<file path="config.mk">
export PLATFORM = ihp-sg13g2
export DESIGN_NAME = q_4phase_sink
export DESIGN_NICKNAME = d
export VERILOG_FILES = /design/src/rtl/q_4phase_sink.sv
export SDC_FILE = /design/constraint.sdc
export NUM_CORES = 1
export LEC_CHECK = 0
export BUFFER_PORTS_ARGS = -buffer_cell sg13g2_buf_2
export CORE_ASPECT_RATIO = 0.9
export CORE_MARGIN = 22
export CORE_UTILIZATION = 51
export DETAILED_ROUTE_END_ITERATION = 10
export GPL_TIMING_DRIVEN = 0
export MAX_ROUTING_LAYER = Metal4
export PLACE_DENSITY_LB_ADDON = 0.15
export SYNTH_ARGS = -nofsm -noshare
export SYNTH_HDL_FRONTEND = slang
export SYNTH_SLANG_ARGS = --single-unit
</file>
<file path="constraint.sdc">
create_clock -name clk -period 1.13 [get_ports clk]
set_clock_uncertainty 0.05 [all_clocks]
set_input_delay 0.1695 -clock clk [delete_from_list [all_inputs] [get_ports clk]]
set_output_delay 0.1695 -clock clk [all_outputs]
set_load 0.05 [all_outputs]
</file>
<file path="src/rtl/q_4phase_sink.sv">
// Clocked sink for a 4-phase bundled-data pipeline: synchronises req, buffers
// each token in a small FIFO, returns ack and exposes tokens over valid/ready.
module q_4phase_sink #(
  parameter int WIDTH       = 8,
  parameter int DEPTH       = 4,
  parameter int SYNC_STAGES = 2
) (
  input  logic                     clk,
  input  logic                     rst,
  input  logic                     req,
  input  logic [WIDTH-1:0]         data,
  output logic                     ack,
  output logic                     out_valid,
  output logic [WIDTH-1:0]         out_data,
  input  logic                     out_ready,
  output logic [$clog2(DEPTH):0]   count,
  output logic [15:0]              xfer_count
);

  localparam int AW = $clog2(DEPTH);
  localparam int CW = AW + 1;
  localparam logic [CW-1:0] FULL_CNT = CW'(DEPTH);

  typedef enum logic [1:0] {
    WAIT_LOW = 2'd0,
    IDLE     = 2'd1,
    ACK_HI   = 2'd2
  } state_t;

  state_t               state_q, state_d;
  logic                 ack_q, ack_d;
  logic [SYNC_STAGES-1:0] sync_q;
  logic                 req_s;
  logic [AW-1:0]        wr_ptr_q, wr_ptr_d;
  logic [AW-1:0]        rd_ptr_q, rd_ptr_d;
  logic [CW-1:0]        count_q, count_d;
  logic                 out_valid_q, out_valid_d;
  logic [15:0]          xfer_count_q;
  logic [WIDTH-1:0]     mem_q [DEPTH];
  logic                 push, pop, full, empty;

  // Synchroniser resets high so a req held across reset cannot look like a new rise.
  always_ff @(posedge clk) begin
    if (rst) begin
      sync_q <= '1;
    end else begin
      sync_q <= {sync_q[SYNC_STAGES-2:0], req};
    end
  end

  assign req_s = sync_q[SYNC_STAGES-1];
  assign full  = (count_q == FULL_CNT);
  assign empty = (count_q == '0);
  assign pop   = out_ready && !empty;

  always_comb begin
    state_d = state_q;
    ack_d   = 1'b0;
    push    = 1'b0;
    case (state_q)
      WAIT_LOW: begin
        if (!req_s) state_d = IDLE;
      end
      IDLE: begin
        // Full check uses the registered count, so a same-edge pop never frees the slot.
        if (req_s && !full) begin
          push    = 1'b1;
          ack_d   = 1'b1;
          state_d = ACK_HI;
        end
      end
      ACK_HI: begin
        ack_d = 1'b1;
        if (!req_s) begin
          ack_d   = 1'b0;
          state_d = IDLE;
        end
      end
      default: state_d = WAIT_LOW;
    endcase
  end

  always_comb begin
    wr_ptr_d = wr_ptr_q;
    rd_ptr_d = rd_ptr_q;
    count_d  = count_q;
    if (push) wr_ptr_d = wr_ptr_q + AW'(1);
    if (pop)  rd_ptr_d = rd_ptr_q + AW'(1);
    case ({push, pop})
      2'b10:   count_d = count_q + CW'(1);
      2'b01:   count_d = count_q - CW'(1);
      default: count_d = count_q;
    endcase
    out_valid_d = (count_d != '0);
  end

  always_ff @(posedge clk) begin
    if (rst) begin
      state_q     <= WAIT_LOW;
      ack_q       <= 1'b0;
      wr_ptr_q    <= '0;
      rd_ptr_q    <= '0;
      count_q     <= '0;
      out_valid_q <= 1'b0;
    end else begin
      state_q     <= state_d;
      ack_q       <= ack_d;
      wr_ptr_q    <= wr_ptr_d;
      rd_ptr_q    <= rd_ptr_d;
      count_q     <= count_d;
      out_valid_q <= out_valid_d;
    end
  end

  always_ff @(posedge clk) begin
    if (rst) begin
      xfer_count_q <= '0;
    end else if (push) begin
      xfer_count_q <= xfer_count_q + 16'd1;
    end
  end

  // Token storage carries no reset; contents are only meaningful while counted.
  always_ff @(posedge clk) begin
    if (push) mem_q[wr_ptr_q] <= data;
  end

  assign ack        = ack_q;
  assign out_valid  = out_valid_q;
  assign out_data   = mem_q[rd_ptr_q];
  assign count      = count_q;
  assign xfer_count = xfer_count_q;

endmodule

</file>
==> out/metrics.yaml <==
run_status: "finished with violations"
failed_checks: "max-fanout violations, negative setup slack"
cts.path.max_buffers: 2
ir_drop_v: 0.00771
end_kind: "flip-flop"
grt_pass1_wl_mm: 14.3
fp.coreArea_mm2: 0.0102
min_period_ps: 1260
area.growth.synth_to_final_pct: 37.1
die_area_mm2: 0.0216
ys_ff_latch: 63
finalCritPeriodShare_pct: 112
track_usage_pct: 8.41
post_dp_cell_area_mm2: 0.00632
yosys_warnings: 1
cap_violations: 0
die_y_um: 142
final.setup.tns_ps: -4210
drt_iter0_drc: 136
yosys.area_share.simple_pct: 14.7
cts-root-buf: "buf_4"
vias: 2073
slew-limit-headroom_pct: 91.9
synth-seq-area-share_pct: 57.3
drt-wirelength-per-cell_um: 22.3
antenna_left: 0
ys_types: 35
first_global_vias: 2257
htreeDepth: 4
holdWs_ps: 19.7
avgSynthCellArea_um2: 22.3
gp_congestion: 0.624
synth-xor-area-share_pct: 2.42
wl_metal2_mm: 5.29
antenna_found_initial: 0
wl_mm: 9.12
wl_metal4_um: 88
rr_startpoint: "state_q[1]"
final_area_mm2: 0.00739
timing.rr.end: "mem_q[1][3]"
cts_buffers: 17
dp_cells: 351
fmax_mhz: 792
nNetsFinal: 408
leakage_nw: 235
hold_path_class: "primary input to flip-flop"
fill_cells: 436
postLayoutCoreUtil_pct: 72.4
hold_viol_final: 0
rsz0062_at_grt: "yes"
path_clk_slew_ps: 30
io_buffers: 40
finalWorstSetupSlack_ps: -133
rows: 25
gr-total-overflow: 0
clock_latency_ps: 330
worstPathRequired_ps: 1290
grt_max_degree: 17
worst_slew_pin_slew_ps: 204
cts.sinks: 63
tapCellCount: 0
drc_errors: 0
tritoncts: "built"
synth_comb_area_leader: "multiplexers"
synth_compound_area_share_pct: 3.20
drv_fanout: 1
wl_metal3_mm: 3.74
endpoint: "mem_q[1][3]"
netlist_instances: 242
crit_fanout: 8
worstSetupPathType: "flip-flop to flip-flop"
io_pins: 41
drv_slew: 0
drive_above_1_share_pct: 25.2
reg2reg_depth: 8
p_per_area_mw_per_mm2: 766
final_cells: 409
arrival_ps: 1420
crit_path_start: "state_q[1]"
start_kind: "flip-flop"
setup_viol: 55
n_antenna_cell: 0
rrSetupSlack_ps: -130
die-width_um: 152
dp_hpwl_mm: 6.21
netlist_area_mm2: 0.00539
initial_core_util_pct: 52.8
synthMuxAreaShare_pct: 19.1
vias_per_cell: 5.07
first_pass_iters: 4
## routing by layer
layer | share of wire [%] | track usage (%)
Metal2 | 58 | 16.0
Metal4 | 0.96 | 0
Metal5 | 0 | -
Metal3 | 41 | 9.01
## area by class of cell
| type | instances | area, µm² | share of cell area, % |
|---|---|---|---|
| plain buffers | 9 | 123 | 1.67 |
| clock buffers | 31 | 494 | 6.68 |
| clock inverters | 1 | 5.44 | 0.0737 |
| inverters | 8 | 45.4 | 0.614 |
| multi-input cells | 158 | 2180 | 29.5 |
| flip-flops and latches | 63 | 3110 | 42.1 |
| tie cells | 63 | 457 | 6.19 |
| repair buffers | 76 | 974 | 13.2 |
## sequential cells by signal, indices dropped and copies added, names as in the netlist, named ones only
name / count
mem_q: 32
xfer_count: 16
count: 3
rd_ptr_q: 2
state_q: 2
sync_q: 2
wr_ptr_q: 2
ack: 1
out_valid: 1
## layout by cell type (no fill, tap or decap), types with 9 or more instances in the layout
master         synthesis  final
tiehi                  1     63
dfrbpq_1              63     49
mux2_1                40     40
buf_2                  3     36
buf_1                  6     35
buf_8                  1     24
nor2_1                21     20
dfrbpq_2               0     14
nor2b_1               13     11
nand2_1               11      9
dlygate4sd3_1          0      9
## metrics by stage
step                      total power (W)  setup WS (ps)
after detailed placement          0.00373           -599
after global placement            0.00372           -274
after global routing              0.00583           -186
after CTS                         0.00567           -119
final                             0.00566           -133
after floorplan                   0.00359          -71.8
## power breakdown
part / internal, W / switching (W) / total (W)
registers: 0.00318 / 0.0000544 / 0.00324
clock network: 0.00121 / 0.000652 / 0.00186
logic: 0.000285 / 0.000274 / 0.000559
## cell families after synthesis
group,after synthesis
buffers and inverters,20
AOI/OAI and AO/OA,16
xor gates and xnor gates,9
muxes,48
DFF,63
and+or+nand+nor,85
other,1
## how the worst min path moves through the flow
stage | cells after the start | end | slack [ps] | start
5_1_grt | 2 | mem_q[3][5] | 0.2 | data[5]
3_3_place_gp | 1 | sync_q[1] | 220 | sync_q[0]
2_1_floorplan | 1 | sync_q[1] | 220 | sync_q[0]
4_1_cts | 2 | mem_q[0][6] | 0.2 | data[6]
6_report | 2 | mem_q[3][5] | 20 | data[5]
3_5_place_dp | 1 | sync_q[1] | 240 | sync_q[0]
## synthesized netlist by cell type, drive strengths merged
| cell | n | area, µm² |
|---|---|---|
| nand4 | 4 | 43.5 |
| nand3b | 2 | 25.4 |
| nand2b | 3 | 32.7 |
| nor2b | 13 | 118 |
| a21o | 1 | 12.7 |
| and2 | 3 | 27.2 |
| mux2 | 40 | 726 |
| mux4 | 8 | 305 |
| xnor2 | 4 | 58.1 |
| a21oi | 7 | 68.9 |
| nand2 | 12 | 90.7 |
| and4 | 2 | 29.0 |
| o21ai | 4 | 36.3 |
| nor3 | 6 | 54.4 |
| buf | 12 | 123 |
| dfrbpq | 63 | 3090 |
| nand3 | 4 | 36.3 |
| nor2 | 22 | 163 |
| a22oi | 1 | 10.8 |
| and3 | 2 | 25.4 |
| nor4 | 2 | 43.5 |
| or3 | 1 | 12.7 |
| xor2 | 5 | 72.6 |
| or2 | 7 | 63.5 |
| a221oi | 3 | 43.5 |
| inv | 8 | 43.5 |
| or4 | 2 | 29.0 |
| tiehi | 1 | 7.26 |
## worst max-delay path, cell delays in order (launching register included)
cell and delay, ps:
dfrbpq_2 190, nand3b_1 140, a21oi_2 140, buf_8 110
buf_16 70, nand2_2 50, or2_2 170, buf_16 100
mux2_1 130
## what timing repair did
item                       CTS  global route
hold endpoints to repair     8             7
hold buffers                 6             3
setup endpoints to repair   58            61
resized for setup           36             8
pin swaps                   10             9
setup buffers               23             5
Note: power is estimated with default switching activity, not from simulation.
